## src/rtl/rom_stream_reader.sv

```systemverilog
// Read-side master for a 1-cycle-latency synchronous ROM: walks an address range on start
// and emits the words as a valid/ready stream with a last flag, buffered by a 4-entry FIFO.
module rom_stream_reader #(
    parameter int DATA_WIDTH = 36,
    parameter int ADDR_WIDTH = 12
) (
    input  logic                  clk,
    input  logic                  rst,
    input  logic                  start,
    input  logic [ADDR_WIDTH-1:0] base_addr,
    input  logic [ADDR_WIDTH:0]   length,
    output logic                  busy,
    output logic                  done,
    output logic [ADDR_WIDTH-1:0] rom_addr,
    input  logic [DATA_WIDTH-1:0] rom_dout,
    output logic [DATA_WIDTH-1:0] m_data,
    output logic                  m_valid,
    input  logic                  m_ready,
    output logic                  m_last
);

    typedef enum logic [1:0] {IDLE, RUN, FINISH} state_t;

    typedef struct packed {
        logic                  last;
        logic [DATA_WIDTH-1:0] data;
    } entry_t;

    localparam logic [ADDR_WIDTH:0] CNT_ONE = 1;

    state_t                state;
    logic [ADDR_WIDTH:0]   len_q;
    logic [ADDR_WIDTH:0]   issued_count;
    logic [ADDR_WIDTH-1:0] next_addr;
    logic [ADDR_WIDTH-1:0] issue_addr;
    logic [1:0]            rd_valid;   // [0]: address on ROM, [1]: data on rom_dout
    logic [1:0]            rd_last;
    entry_t                fifo   [4];
    entry_t                fifo_n [4];
    logic [2:0]            fifo_count;
    logic [2:0]            fifo_count_n;
    logic [2:0]            in_flight;
    logic                  accept;
    logic                  issue;
    logic                  issue_last;
    logic                  push;
    logic                  pop;

    assign accept    = (state == IDLE) && start;
    assign in_flight = fifo_count + {2'b00, rd_valid[0]} + {2'b00, rd_valid[1]};
    assign push      = rd_valid[1];
    assign pop       = m_valid && m_ready;

    // The first read is issued on the accepting edge itself so the ROM sees base one cycle later.
    assign issue = (accept && (length != '0)) ||
                   ((state == RUN) && (issued_count < len_q) && (in_flight < 3'd4));
    assign issue_addr = accept ? base_addr : next_addr;
    assign issue_last = accept ? (length == CNT_ONE) : (issued_count == len_q - CNT_ONE);

    // Shift-down FIFO: entry 0 is the registered head; slots at or above fifo_count stay zero.
    // NOTE: always_comb starts from full defaults so no path leaves a variable unassigned (no latch).
    always_comb begin
        fifo_n       = fifo;
        fifo_count_n = fifo_count;
        if (pop) begin
            for (int i = 0; i < 3; i++) begin
                fifo_n[i] = fifo[i + 1];
            end
            fifo_n[3]    = '0;
            fifo_count_n = fifo_count - 3'd1;
        end
        if (push) begin
            fifo_n[fifo_count_n[1:0]] = {rd_last[1], rom_dout};
            fifo_count_n              = fifo_count_n + 3'd1;
        end
    end

    assign m_data = fifo[0].data;
    assign m_last = fifo[0].last;

    // NOTE: all state uses non-blocking assignments so every register samples pre-edge values.
    always_ff @(posedge clk) begin
        if (rst) begin
            state        <= IDLE;
            busy         <= 1'b0;
            done         <= 1'b0;
            rom_addr     <= '0;
            next_addr    <= '0;
            len_q        <= '0;
            issued_count <= '0;
            rd_valid     <= '0;
            rd_last      <= '0;
            fifo_count   <= '0;
            m_valid      <= 1'b0;
            // NOTE: the tiny FIFO is reset explicitly because its head drives m_data/m_last.
            for (int i = 0; i < 4; i++) begin
                fifo[i] <= '0;
            end
        end else begin
            rd_valid   <= {rd_valid[0], issue};
            rd_last    <= {rd_last[0], issue && issue_last};
            fifo       <= fifo_n;
            fifo_count <= fifo_count_n;
            m_valid    <= (fifo_count_n != 3'd0);
            done       <= 1'b0;

            if (issue) begin
                rom_addr     <= issue_addr;
                next_addr    <= issue_addr + 1'b1;
                issued_count <= accept ? CNT_ONE : issued_count + CNT_ONE;
            end

            case (state)
                IDLE: begin
                    if (start) begin
                        len_q <= length;
                        if (length == '0) begin
                            state <= FINISH;
                            done  <= 1'b1;
                        end else begin
                            state <= RUN;
                            busy  <= 1'b1;
                        end
                    end
                end
                RUN: begin
                    if (pop && m_last) begin
                        state <= FINISH;
                        done  <= 1'b1;
                        busy  <= 1'b0;
                    end
                end
                FINISH:  state <= IDLE;
                default: state <= IDLE;
            endcase
        end
    end

endmodule

```

## config.mk

```make
export PLATFORM = ihp-sg13g2
export DESIGN_NAME = rom_stream_reader
export DESIGN_NICKNAME = d
export VERILOG_FILES = /design/src/rtl/rom_stream_reader.sv
export SDC_FILE = /design/constraint.sdc
export NUM_CORES = 1
export LEC_CHECK = 0
export ABC_AREA = 1
export BUFFER_PORTS_ARGS = -buffer_cell sg13g2_buf_4
export CAP_MARGIN = 10
export CORE_ASPECT_RATIO = 0.7
export CORE_UTILIZATION = 57
export DETAILED_ROUTE_END_ITERATION = 10
export GPL_TIMING_DRIVEN = 0
export PLACE_DENSITY_LB_ADDON = 0.12
export SLEW_MARGIN = 20
export SYNTH_ARGS = -nofsm -noshare
export SYNTH_HDL_FRONTEND = slang
export SYNTH_SLANG_ARGS = --single-unit
export TNS_END_PERCENT = 100
```

## constraint.sdc

```tcl
create_clock -name clk -period 1.7 [get_ports clk]
set_input_delay 0.17 -clock clk [delete_from_list [all_inputs] [get_ports clk]]
set_output_delay 0.17 -clock clk [all_outputs]
set_load 0.03 [all_outputs]
```

-- Word level (Yosys, flattened, before mapping)
Index checks and enable logic that the tools add are counted.
- add/subtract/negate cells: 7
- bitwise operators: 1
- reduce and logical (&&, ||, !) cells: 17
- equality and inequality tests: 6
- $lt $le $gt $ge: 4
- multiplexer cells: 22
- operators by type and width (operator ; number):
    $mux 148 ; 2
    $bwmux 148 ; 1
    $demux 37 s2 ; 1
    $mux 37 ; 1
    $add 13x1->13 const B ; 1
    $eq 13x1->1 const B ; 1
    $eq 13x13->1 ; 1
    $logic_not 13->1 ; 1
    $lt 13x13->1 ; 1
    $mux 13 ; 1
    $reduce_bool 13->1 ; 1
    $sub 13x1->13 const B ; 1
    $add 12x1->12 const B ; 1
    $mux 12 ; 1
    $logic_and 1x1->1 ; 8
    $mux 1 ; 7
    $add 3x1->3 ; 2
    $mux 2 ; 3
    $mux 3 ; 2
    $ne 2x2->1 const B ; 2
    $pmux 1 s2 ; 2
    $pmux 2 s2 ; 1
    $reduce_and 2->1 ; 2
    $reduce_and 4->1 ; 1
    12 further kinds ; 12
- input port bits: 65
- logic and storage cells: 76
- bits in registers: 210
- output and inout port bits: 52

-- Longest topological paths before layout
Gate-level depths: netlist of the first run.
- depth after elaboration: 9
- gate-level depth with buffers: 19
- mapped depth without buffers: 18

-- Worst setup path before layout of the first run
Ideal clock, no wire load.
- kind: register to register
- from: register state[1]
- to: register next_addr[11]
- setup time: 0.119 ns
- arrival: 1.414 ns
- data required time: 1.581 ns
- path buffers: 1
- clock period less this slack: 1.532 ns
- setup slack: 0.168 ns
- stages on the path, launching flop included: 14
- cell sequence: dfrbpq_1 > nor2_2 > nand2_2 > buf_4 > nor2_1 > nor2b_2 > nand4_1 > nor3_2 > nand3_1 > nor3_2 > inv_2 > nand2_1 > nor2b_2 > nor2b_2
- word-level cells in the longest chain between the ends: 4
- elaborated cells between the ends (all ways): 9
- those cells by class: add/sub: 1; eq/ne: 1; mux: 1; reduce/logical: 6
- ends and longest elaborated chain (item ; line ; text):
    start: declaration ; 31 ; state_t state;
    start signal: assignment ; 84 ; state <= IDLE;
    start signal: assignment ; 118 ; state <= FINISH;
    start signal: assignment ; 121 ; state <= RUN;
    $logic_not 2->1 or $eq 2x1->1 (tied branches) ; 49, 56 ;
    $logic_and 1x1->1 (on tied branches) ; 49, 56 ;
    $mux 12 (tied with other cells) ; 57 ; assign issue_addr = accept ? base_addr : next_addr;
    $add 12x1->12 or $logic_or 1x1->1 (tied branches) ; 109, 55 ;
    end signal: assignment ; 109 ; next_addr <= issue_addr + 1'b1;
    end: declaration ; 34 ; logic [ADDR_WIDTH-1:0] next_addr;
Parallel ways exist; a longest one is shown, timed or not.
A chain may end at the register's enable or synchronous reset.

-- Worst setup path in the final report of the first run
- from: register state[0]
- to: register next_addr[11]
Same word-level chain as after synthesis.

==> results of run 1 <==
-- path summary, 6_finish.rpt --
path | start | to | slack [ns]
worst max-delay path | state[0] | next_addr[11] | 0.03
worst min-delay path | length[0] | len_q[0] | 0.06
worst max register to register | state[0] | next_addr[11] | 0.03
worst min register to register | rd_last[0] | rd_last[1] | 0.27
-- layout make-up --
type                       instances  area [µm²]  area share, %
buffer                           126         991           3.85
clock buffer                      34        1430           5.57
tie                              210        1520           5.93
sequential                       210       10300           40.0
inverter                         128         706           2.74
timing repair buffer             225        2750           10.7
multi-input combinational        857        8020           31.2
-- layer usage --
metal	vias up	routed length, µm	global-route usage (%)
Metal5	-	91	0
Metal4	8	2180	0.210
Metal3	419	23100	22.3
Metal2	4672	23200	28.2
Metal1	5278	-	-
-- placed cells by master (no fill, tap or decap), types with 24 or more instances in the layout --
cell,instances
buf_2,24
a21o_1,62
nor2b_1,35
buf_16,29
inv_1,125
o21ai_1,164
tiehi,210
dfrbpq_1,207
nor3_1,49
buf_1,185
a21oi_1,253
buf_4,129
nand2b_1,24
nor2_1,106
nand2_1,76
-- state kept, by name (all words and copies together), names as in the netlist --
register      cells
issued_count     13
fifo_count        3
m_valid           1
fifo            111
rd_valid          2
next_addr        12
done              1
state             2
busy              1
rd_last           2
len_q            13
m_last            1
m_data           36
rom_addr         12
-- report_power, final --
part	internal (µW)	switching [µW]
sequential	7190	136
clock	2680	1440
combinational	829	1410
total	10700	2980
-- critical path, stage by stage, from the launching register on --
cell	delay, ns
dfrbpq_2	0.19
nor2_2	0.08
nand2_2	0.10
nand2b_1	0.08
nand2_2	0.08
nor2_2	0.09
nand4_1	0.18
nor3_2	0.14
nand3_1	0.11
buf_4	0.12
nor3_2	0.14
inv_2	0.06
nand2_1	0.04
nor2b_2	0.11
nor2b_2	0.03
-- repair_timing --
item / CTS / global route
setup buffers: 9 / 10
gates cloned: 0 / 0
hold endpoints to repair: 0 / 0
gates resized for setup: 53 / 60
pin swaps: 3 / 11
setup endpoints to repair: 132 / 164
-- cell families after synthesis --
| kind of cell | share of synthesized area, % |
|---|---|
| compound gates | 23.2 |
| simple gates | 14.2 |
| flops | 51.8 |
| mux | 1.46 |
| other cells | 0.0365 |
| buf+inv | 8.26 |
| xor+xnor | 1.02 |
-- through the flow --
stage / hold WS (ns) / setup WS, ns / setup TNS [ns] / cell area (µm²) / power, µW
2_1_floorplan: 0.246 / 0.168 / 0 / 21400 / 8530
3_3_place_gp: 0.249 / -0.183 / -7.15 / 23100 / 9240
3_5_place_dp: 0.248 / -0.409 / -28.18 / 23700 / 9430
4_1_cts: 0.0426 / 0.000590 / 0 / 25400 / 13500
5_1_grt: 0.0393 / -0.0741 / -0.281 / 25700 / 14100
6_report: 0.0609 / 0.0321 / 0 / 25700 / 13700
==> metrics.md, run 1 <==
| Metric | Value |
|---|---|
| Clk_skew | `0.0109 ns` |
| Area of the core | `33,700 µm²` |
| FMAX | `600 MHz` |
| Tap Count | `0` |
| Worst EP arrival | `1.84 ns` |
| Vias in the first global route | `10,620` |
| Max-fanout violation count | `0` |
| Number of routed nets with antenna violations | `0` |
| Relative slew slack | `88.4%` |
| Worst EP required | `1.88 ns` |
| Final non-filler cell total | `1,790` |
| Nets | `1,855` |
| Die X | `258 µm` |
| GR Overflow Total | `0` |
| Clock-pin slew on the worst setup and hold paths | `0.03 ns` |
| Die H | `191 µm` |
| Synth Flop Type | `dfrbpq_1` |
| # diodes | `0` |
| MaxCap Viol Count | `0` |
| I/O pin count | `117` |
| Yosys cell types | `29` |
| Syn Inst Count | `1,324` |
| Synth area leader | `dfrbpq_1` |
| Worst Setup End Kind | `register` |
| Final setup fails | `0` |
| # H-tree levels | `2` |
| Dpl hpwl | `37.6 mm` |
| Worst-path fanout max | `5` |
| CTS sink cnt | `210` |
| FF+latch count, synth | `210` |
| Status | `finished, final reports clean` |
| Min Tclk post-route | `1.67 ns` |
| Max Slew Vio Count | `0` |
| Most area-consuming cells after synthesis | `dfrbpq_1 (52%), a21oi_1 (12%), o21ai_1 (7.5%)` |
| Die area | `49,400 µm²` |
| Root Driver | `buf_8` |
| Leak pwr | `0.668 µW` |
| First-pass GRT wire length | `73.5 mm` |
| Hold buffers post-CTS | `0` |
| Share of the synthesized area in the top cell type | `51.8%` |
| Core Util, Final | `76.4%` |
| Fill count | `1,466` |
| DR WL/cell | `27.1 µm` |
| Min-Delay Path Class | `in -> reg` |
| Avg Cell Area, Syn | `15.0 µm²` |
| Pwr dens | `532 nW/µm²` |
| Crit share post-route | `98.1%` |
| Largest net degree at the start of global routing | `9` |
| Worst-margin pin slew | `0.290 ns` |
| Hold Path Stages | `3` |
| Post-synth top cells | `a21oi_1 (253), dfrbpq_1 (210), o21ai_1 (164), inv_1 (127), buf_1 (126)` |
| Placed insts | `1,740` |
| Routability Congestion | `0.483` |
| Seq/Total Area, Yosys | `51.8%` |
| DR vias/cell | `5.80` |
| CTS tree | `done` |
| DRC viols | `0` |
| Unrepaired setup endpoints after global routing | `true` |
| Vias | `10,377` |
| Synth Cell Area | `19,900 µm²` |
| Share of layout cells above drive strength 1 | `13.4%` |
| Number of I/O port buffers | `115` |
| Syn. warnings | `1` |
| Number of hold violations in the final report | `0` |
| Startpoint types | `register` |
| Crit Path Class | `reg -> reg` |
| FP Rows | `40` |
| Maximum VDD drop | `6.68 mV` |
| Gr usage total | `12.6%` |
| Register-to-Register Path Depth | `14` |
| Clock latency on the worst-skew pair | `0.30 ns` |
| Most instantiated library cell after synthesis | `a21oi_1` |
| 1st-iter DRT viols | `745` |
| Antenna violations before repair | `0` |
| 1st-pass router iterations | `5` |
| CTS buffer count | `32` |
| Clock Tree Buf Depth | `3` |
| DRT Wirelength | `48.5 mm` |
| Area Overhead vs Synth | `29.4%` |
| Starting Density | `59.0%` |
Note: power is estimated with default switching activity, not from simulation.
==> run 2, diff against run 1 <==
- CELL_PAD_IN_SITES_DETAIL_PLACEMENT: default -> 0
- CELL_PAD_IN_SITES_GLOBAL_PLACEMENT: default -> 1
- CORE_UTILIZATION: 57 -> 50
- SLEW_MARGIN: 20 -> 25
- clock period: 1.7 -> 2 ns (I/O delays scaled with it)
==> metrics.md, run 2 (synthesis gave the netlist of run 1 again) <==
| Metric | Value |
|---|---|
| Clock-pin slew on the worst setup and hold paths | `0.03 ns (about the same)` |
| FP Rows | `43 (+7.5%)` |
| Hold_sp | `length[0]` |
| CTS buffer count | `32 (unchanged)` |
| Crit Path Class | `reg -> reg` |
| Most common library cell in the layout ignoring fill and taps | `a21oi_1` |
| Register-to-Register Path Depth | `15 (+1)` |
| DR vias/cell | `5.61 (-3.2%)` |
| Placed Area | `23,700 µm² (unchanged)` |
| I/O pin count | `117 (unchanged)` |
| Pwr dens | `457 nW/µm² (-14%)` |
| Nets | `1,843 (-0.65%)` |
| Hold buffers post-CTS | `0 (unchanged)` |
| Dpl hpwl | `37.6 mm (about the same)` |
| Vias | `9,973 (-3.9%)` |
| Leak pwr | `0.973 µW (+46%)` |
| 1st-pass router iterations | `5 (unchanged)` |
| # diodes | `0 (unchanged)` |
| Antenna violations before repair | `0 (unchanged)` |
| R2R setup slack | `0.12 ns (+0.09 ns)` |
| Design Area, Final | `25,300 µm² (-1.7%)` |
| Tap Count | `0 (unchanged)` |
| Share of layout cells above drive strength 1 | `10.6% (-2.8 points)` |
| Worst Setup End Kind | `register` |
| Clock latency on the worst-skew pair | `0.30 ns (about the same)` |
| # H-tree levels | `2 (unchanged)` |
| Worst-margin pin slew | `0.323 ns (+0.0328 ns)` |
| Relative slew slack | `87.1% (-1.3 points)` |
| Startpoint types | `register` |
| Sw Share | `21.9% (+0.051 points)` |
| Reg power frac | `53.9% (+0.4 points)` |
| Die X | `273 µm (+5.9%)` |
| Status | `finished, final reports clean` |
| Min-Delay Path Class | `in -> reg` |
| Min Tclk post-route | `1.88 ns (+0.215 ns)` |
| Root Driver | `buf_8` |
| Largest register FFs | `111 (unchanged)` |
| Number of I/O port buffers | `115 (unchanged)` |
| CTS sink cnt | `210 (unchanged)` |
| DRC viols | `0 (unchanged)` |
| GR Overflow Total | `0 (unchanged)` |
| Clk_skew | `0.00852 ns (-0.00236 ns)` |
| Combinational Power Share | `15.6% (-0.8 points)` |
| Number of hold violations in the final report | `0 (unchanged)` |
| Area Overhead vs Synth | `27.2%` |
| Number of routed nets with antenna violations | `0 (unchanged)` |
| R2r endpoint | `next_addr[11]` |
| Clock Tree Buf Depth | `3 (unchanged)` |
| First-pass GRT wire length | `72.7 mm (-1.0%)` |
| Worst EP arrival | `2.07 ns (+0.23 ns)` |
| Area of the core | `38,600 µm² (+15%)` |
| MaxCap Viol Count | `0 (unchanged)` |
| Final hold slack | `0.0868 ns (+0.0259 ns)` |
| Starting Density | `51.5% (-7.6 points)` |
| Psw | `2530 µW (-15%)` |
| Worst-case hold path end point | `len_q[0]` |
| Worst EP required | `2.19 ns (+0.31 ns)` |
| Die H | `202 µm (+5.5%)` |
| Setup TNS | `0 ns (unchanged)` |
| 1st-iter DRT viols | `570 (-23%)` |
| Power share of the clock group | `30.5% (+0.4 points)` |
| Maximum VDD drop | `6.42 mV (-3.8%)` |
| Most flops, register | `fifo` |
| DR WL/cell | `26.9 µm (-0.88%)` |
| Die area | `55,100 µm² (+12%)` |
| Worst-path fanout max | `8 (+3)` |
| Vias in the first global route | `10,504 (-1.1%)` |
| DRT Wirelength | `47.8 mm (-1.5%)` |
| Power Internal | `9030 µW (-16%)` |
| Commonest non-fill, non-tap cells in the layout | `a21oi_1 (253), tiehi (210), dfrbpq_1 (209)` |
| CTS tree | `done` |
| Largest net degree at the start of global routing | `9 (unchanged)` |
| Max Slew Vio Count | `0 (unchanged)` |
| Routability Congestion | `0.484 (+0.25%)` |
| Gr usage total | `11.2% (-1.4 points)` |
| Max-fanout violation count | `0 (unchanged)` |
| Final setup fails | `0 (unchanged)` |
| Crit share post-route | `94.1% (-4.0 points)` |
| Hold Path Stages | `3 (unchanged)` |
| Reg2reg start | `state[1]` |
| FMAX | `531 MHz (-11%)` |
## run 2: cell types whose count changed in the layout (fill, tap and decap cells not counted), moves of 3 or more
cell     delta
buf_1      +16
nor2_1     +10
nor2_2     -10
nand2_2     -8
buf_2      -12
buf_4       -3
buf_8      -13
nand2_1     +8
## run 2: routing by layer
layer	vias to the layer above	routed length (µm)	part of all wire [%]	global-route usage, %
Metal5	-	55	0.12	0.0189
Metal4	6	1030	2.2	0
Metal3	195	23900	50	21.0
Metal2	4499	22800	48	23.9
Metal1	5273	-	-	-
## run 2: final cells by class
| class | count | area [µm²] |
|---|---|---|
| fillers | 1981 | 13300 |
| plain buffers | 127 | 943 |
| repair buffers | 212 | 2450 |
| multi-input cells | 857 | 7940 |
| inverters | 128 | 700 |
| clock buffers | 34 | 1430 |
| tie cells | 210 | 1520 |
| flip-flops and latches | 210 | 10300 |
## run 2: timing repair
action	in CTS	in global routing
pin swaps	1	2
hold endpoints to repair	0	0
gates cloned	0	0
resized for setup	7	26
setup buffers	1	4
endpoints found under the setup margin	26	94
## run 2: critical path, cell delays in order (launching register included)
cell and delay [ns]:
dfrbpq_1 0.22, nor2_2 0.07, nand2_2 0.07, buf_4 0.11
buf_1 0.18, nor2_1 0.08, nor2b_2 0.09, nand4_1 0.12
buf_2 0.11, nor3_2 0.14, nand3_1 0.20, nor3_2 0.13
inv_2 0.05, nand2_1 0.04, nor2b_2 0.11, nor2b_2 0.03
## run 2: stage by stage
stage,power (µW),setup WS [ns],cells,utilization [%]
final,11600,0.117,1778,65.5
after global routing,11900,-0.0216,1778,65.5
after CTS,11500,0.00453,1774,65.2
after detailed placement,8030,-0.217,1740,61.4
after global placement,7880,0.00504,1648,59.7
after floorplan,7250,0.461,1533,-
## run 2: worst max-delay path by stage
stage | from | to | cells past startpoint
3_3_place_gp | issued_count[1] | issued_count[4] | 17
3_5_place_dp | issued_count[1] | rom_addr[8] | 18
6_report | state[1] | next_addr[11] | 15
2_1_floorplan | start | next_addr[11] | 13
4_1_cts | m_valid | fifo[96] | 15
5_1_grt | state[0] | next_addr[11] | 15
## run 2: power by group through the flow
stage,clock (µW),combinational (µW),sequential [µW]
5_1_grt,3690,1980,6240
6_report,3520,1810,6220
2_1_floorplan,0,977,6270
4_1_cts,3540,1780,6220
3_3_place_gp,0,1620,6260
3_5_place_dp,0,1760,6270
==> run 3, diff against run 2 <==
- PLACE_DENSITY: default -> 0.92
- PLACE_DENSITY_LB_ADDON: 0.12 -> default
- SETUP_SLACK_MARGIN: default -> 0.15
==> metrics.md, run 3 (synthesis gave the netlist of run 1 again) <==
| Metric | Value |
|---|---|
| Status | `finished, final reports clean` |
| GR Util Metal4 | `0.342% (+0.34 points)` |
| Crit Path Class | `reg -> reg` |
| Crit path from | `state[1]` |
| Hold Path Stages | `3 (unchanged)` |
| Die area | `55,100 µm² (unchanged)` |
| GR Util Metal2 | `24.2% (+0.30 points)` |
| Sequential Area | `10,300 µm² (unchanged)` |
| Unrepaired setup endpoints after global routing | `false` |
| Max stage delay on crit path | `0.21 ns (about the same)` |
| Area occupied by multi-input gates | `7970 µm² (+0.39%)` |
| Sw Share | `21.8% (about the same)` |
| Antenna violations before repair | `0 (unchanged)` |
| CP max-delay cell | `dfrbpq_1` |
| Register-to-Register Path Depth | `15 (unchanged)` |
| Nets | `1,849 (+0.33%)` |
| Max Slew Vio Count | `0 (unchanged)` |
| Clock-pin slew on the worst setup and hold paths | `0.03 ns (about the same)` |
| Design Area, Final | `25,500 µm² (+0.75%)` |
| Most flops, register | `fifo` |
| Clock Tree Buf Depth | `3 (unchanged)` |
| Hold_sp | `length[0]` |
| R2R setup slack | `0.20 ns (+0.08 ns)` |
| Area of the core | `38,600 µm² (unchanged)` |
| Final setup fails | `0 (unchanged)` |
| Die H | `202 µm (unchanged)` |
| Leak pwr | `0.966 µW (-0.72%)` |
| Min Tclk post-route | `1.80 ns (-0.0818 ns)` |
| Power Internal | `9060 µW (+0.32%)` |
| Min-Delay Path Class | `in -> reg` |
| DRC viols | `0 (unchanged)` |
| Worst path bufs/invs | `4 (unchanged)` |
| CTS sink cnt | `210 (unchanged)` |
| GR Overflow Total | `0 (unchanged)` |
| Final hold slack | `0.0807 ns (-0.00609 ns)` |
| Fill count | `1,980 (-0.050%)` |
| Worst-case hold path end point | `len_q[0]` |
| DR vias/cell | `5.69 (+1.4%)` |
| Gr usage total | `11.3% (+0.10 points)` |
| Tap Count | `0 (unchanged)` |
| Worst-margin pin slew | `0.313 ns (-0.00975 ns)` |
| Worst EP arrival | `1.98 ns (-0.09 ns)` |
| Largest delay share family, worst path | `simple AND/OR/NAND/NOR gates` |
| Worst Setup End Kind | `register` |
| Routability Congestion | `0.495 (+2.2%)` |
| 1st-iter DRT viols | `523 (-8.2%)` |
| Placed Area | `23,700 µm² (unchanged)` |
| Clock latency on the worst-skew pair | `0.30 ns (about the same)` |
| Vias in the first global route | `10,590 (+0.82%)` |
| FP Rows | `43 (unchanged)` |
| Hold buffers post-CTS | `0 (unchanged)` |
| Commonest non-fill, non-tap cells in the layout | `a21oi_1 (252), tiehi (210), dfrbpq_1 (209)` |
| FMAX | `555 MHz (+4.5%)` |
| Number of I/O port buffers | `115 (unchanged)` |
| Number of hold violations in the final report | `0 (unchanged)` |
| # diodes | `0 (unchanged)` |
| First-pass GRT wire length | `73.7 mm (+1.4%)` |
| MaxCap Viol Count | `0 (unchanged)` |
| Power share of the clock group | `30.3% (-0.2 points)` |
| Most common library cell in the layout ignoring fill and taps | `a21oi_1` |
| Grt peak-use layer | `Metal2` |
| Reg2reg start | `state[1]` |
| Max-fanout violation count | `0 (unchanged)` |
| Dpl hpwl | `38.1 mm (+1.2%)` |
| Starting Density | `51.5% (unchanged)` |
| R2r endpoint | `next_addr[11]` |
| GR Util Metal3 | `20.8% (-0.14 points)` |
| Startpoint types | `register` |
| Maximum VDD drop | `13.9 mV (+120%)` |
| CTS buffer count | `32 (unchanged)` |
| Pwr dens | `455 nW/µm² (-0.45%)` |
| # H-tree levels | `2 (unchanged)` |
| CTS tree | `done` |
| Worst EP required | `2.18 ns (about the same)` |
| Clk_skew | `0.0138 ns (+0.00523 ns)` |
| Combinational Power Share | `16.0% (+0.4 points)` |
| I/O pin count | `117 (unchanged)` |
| Reg power frac | `53.7% (-0.2 points)` |
| Largest register FFs | `111 (unchanged)` |
| Area Overhead vs Synth | `28.2%` |
| Share of layout cells above drive strength 1 | `12.2% (+1.6 points)` |
| DRT Wirelength | `48.6 mm (+1.6%)` |
| Most used cell, CP | `nor3_2` |
| Core Util, Final | `66.0% (+0.49 points)` |
| Psw | `2530 µW (+0.23%)` |
| Root Driver | `buf_8` |
| Number of routed nets with antenna violations | `0 (unchanged)` |
| Vias | `10,146 (+1.7%)` |
| 1st-pass router iterations | `4 (-1)` |
| Worst-path fanout max | `8 (unchanged)` |
| Relative slew slack | `87.5% (+0.39 points)` |
| Worst path cell trace | `nor3_2 -> buf_4 -> buf_2 -> nand2b_1 -> nand2_2 -> nor2_2 -> nand4_1 -> nor3_2 -> nand3_1 -> buf_2 -> nor3_2 -> inv_2 -> nand2_1 -> nor2b_2 -> nor2b_2` |
| DR WL/cell | `27.2 µm (+1.3%)` |
| Crit share post-route | `90.0% (-4.1 points)` |
| Largest net degree at the start of global routing | `9 (unchanged)` |
| Die X | `273 µm (unchanged)` |
run 3: repair_timing:
item,4_1_cts,5_1_grt
setup buffers,3,7
gates resized for setup,34,40
pin swaps,2,4
endpoints found under the setup margin,101,136
run 3: worst max path at each step:
| stage | slack, ns | endpoint | cells after the start |
|---|---|---|---|
| floorplan | 0.46 | next_addr[11] | 13 |
| global placement | 0.004 | issued_count[4] | 17 |
| detailed placement | -0.20 | rom_addr[5] | 18 |
| CTS | 0.15 | fifo[94] | 15 |
| global route | 0.11 | next_addr[11] | 15 |
| finish | 0.20 | next_addr[11] | 15 |
run 3: worst min-delay path: stages:
cell and delay [ns]:
buf_4 0.06, nand2_1 0.04, a21oi_1 0.05
run 3: power by group through the flow:
stage | registers, µW | clock network, µW | logic, µW
after detailed placement | 6270 | 0 | 1760
final | 6220 | 3520 | 1850
after global routing | 6240 | 3680 | 2020
after global placement | 6260 | 0 | 1620
after floorplan | 6270 | 0 | 977
after CTS | 6220 | 3530 | 1790
run 3: area by class of cell:
class | count | area share [%]
inverter | 128 | 2.77
multi-input combinational | 857 | 31.3
tie | 210 | 5.98
buffer | 128 | 3.85
sequential | 210 | 40.4
clock buffer | 34 | 5.63
timing repair buffer | 217 | 10.1
run 3: per-layer routing:
layer	share of wire (%)	routed length, µm	up-vias
Metal5	0.17	84	-
Metal4	3.0	1460	9
Metal3	50	24100	259
Metal2	47	22900	4600
Metal1	-	-	5278
run 3: through the flow:
step | cells | setup WS [ns] | power [µW] | TNS, ns
global placement | 1648 | 0.00445 | 7880 | 0
floorplan | 1533 | 0.461 | 7250 | 0
CTS | 1777 | 0.150 | 11500 | 0
detailed placement | 1740 | -0.199 | 8030 | -8.44
finish | 1784 | 0.199 | 11600 | 0
global route | 1784 | 0.112 | 11900 | 0
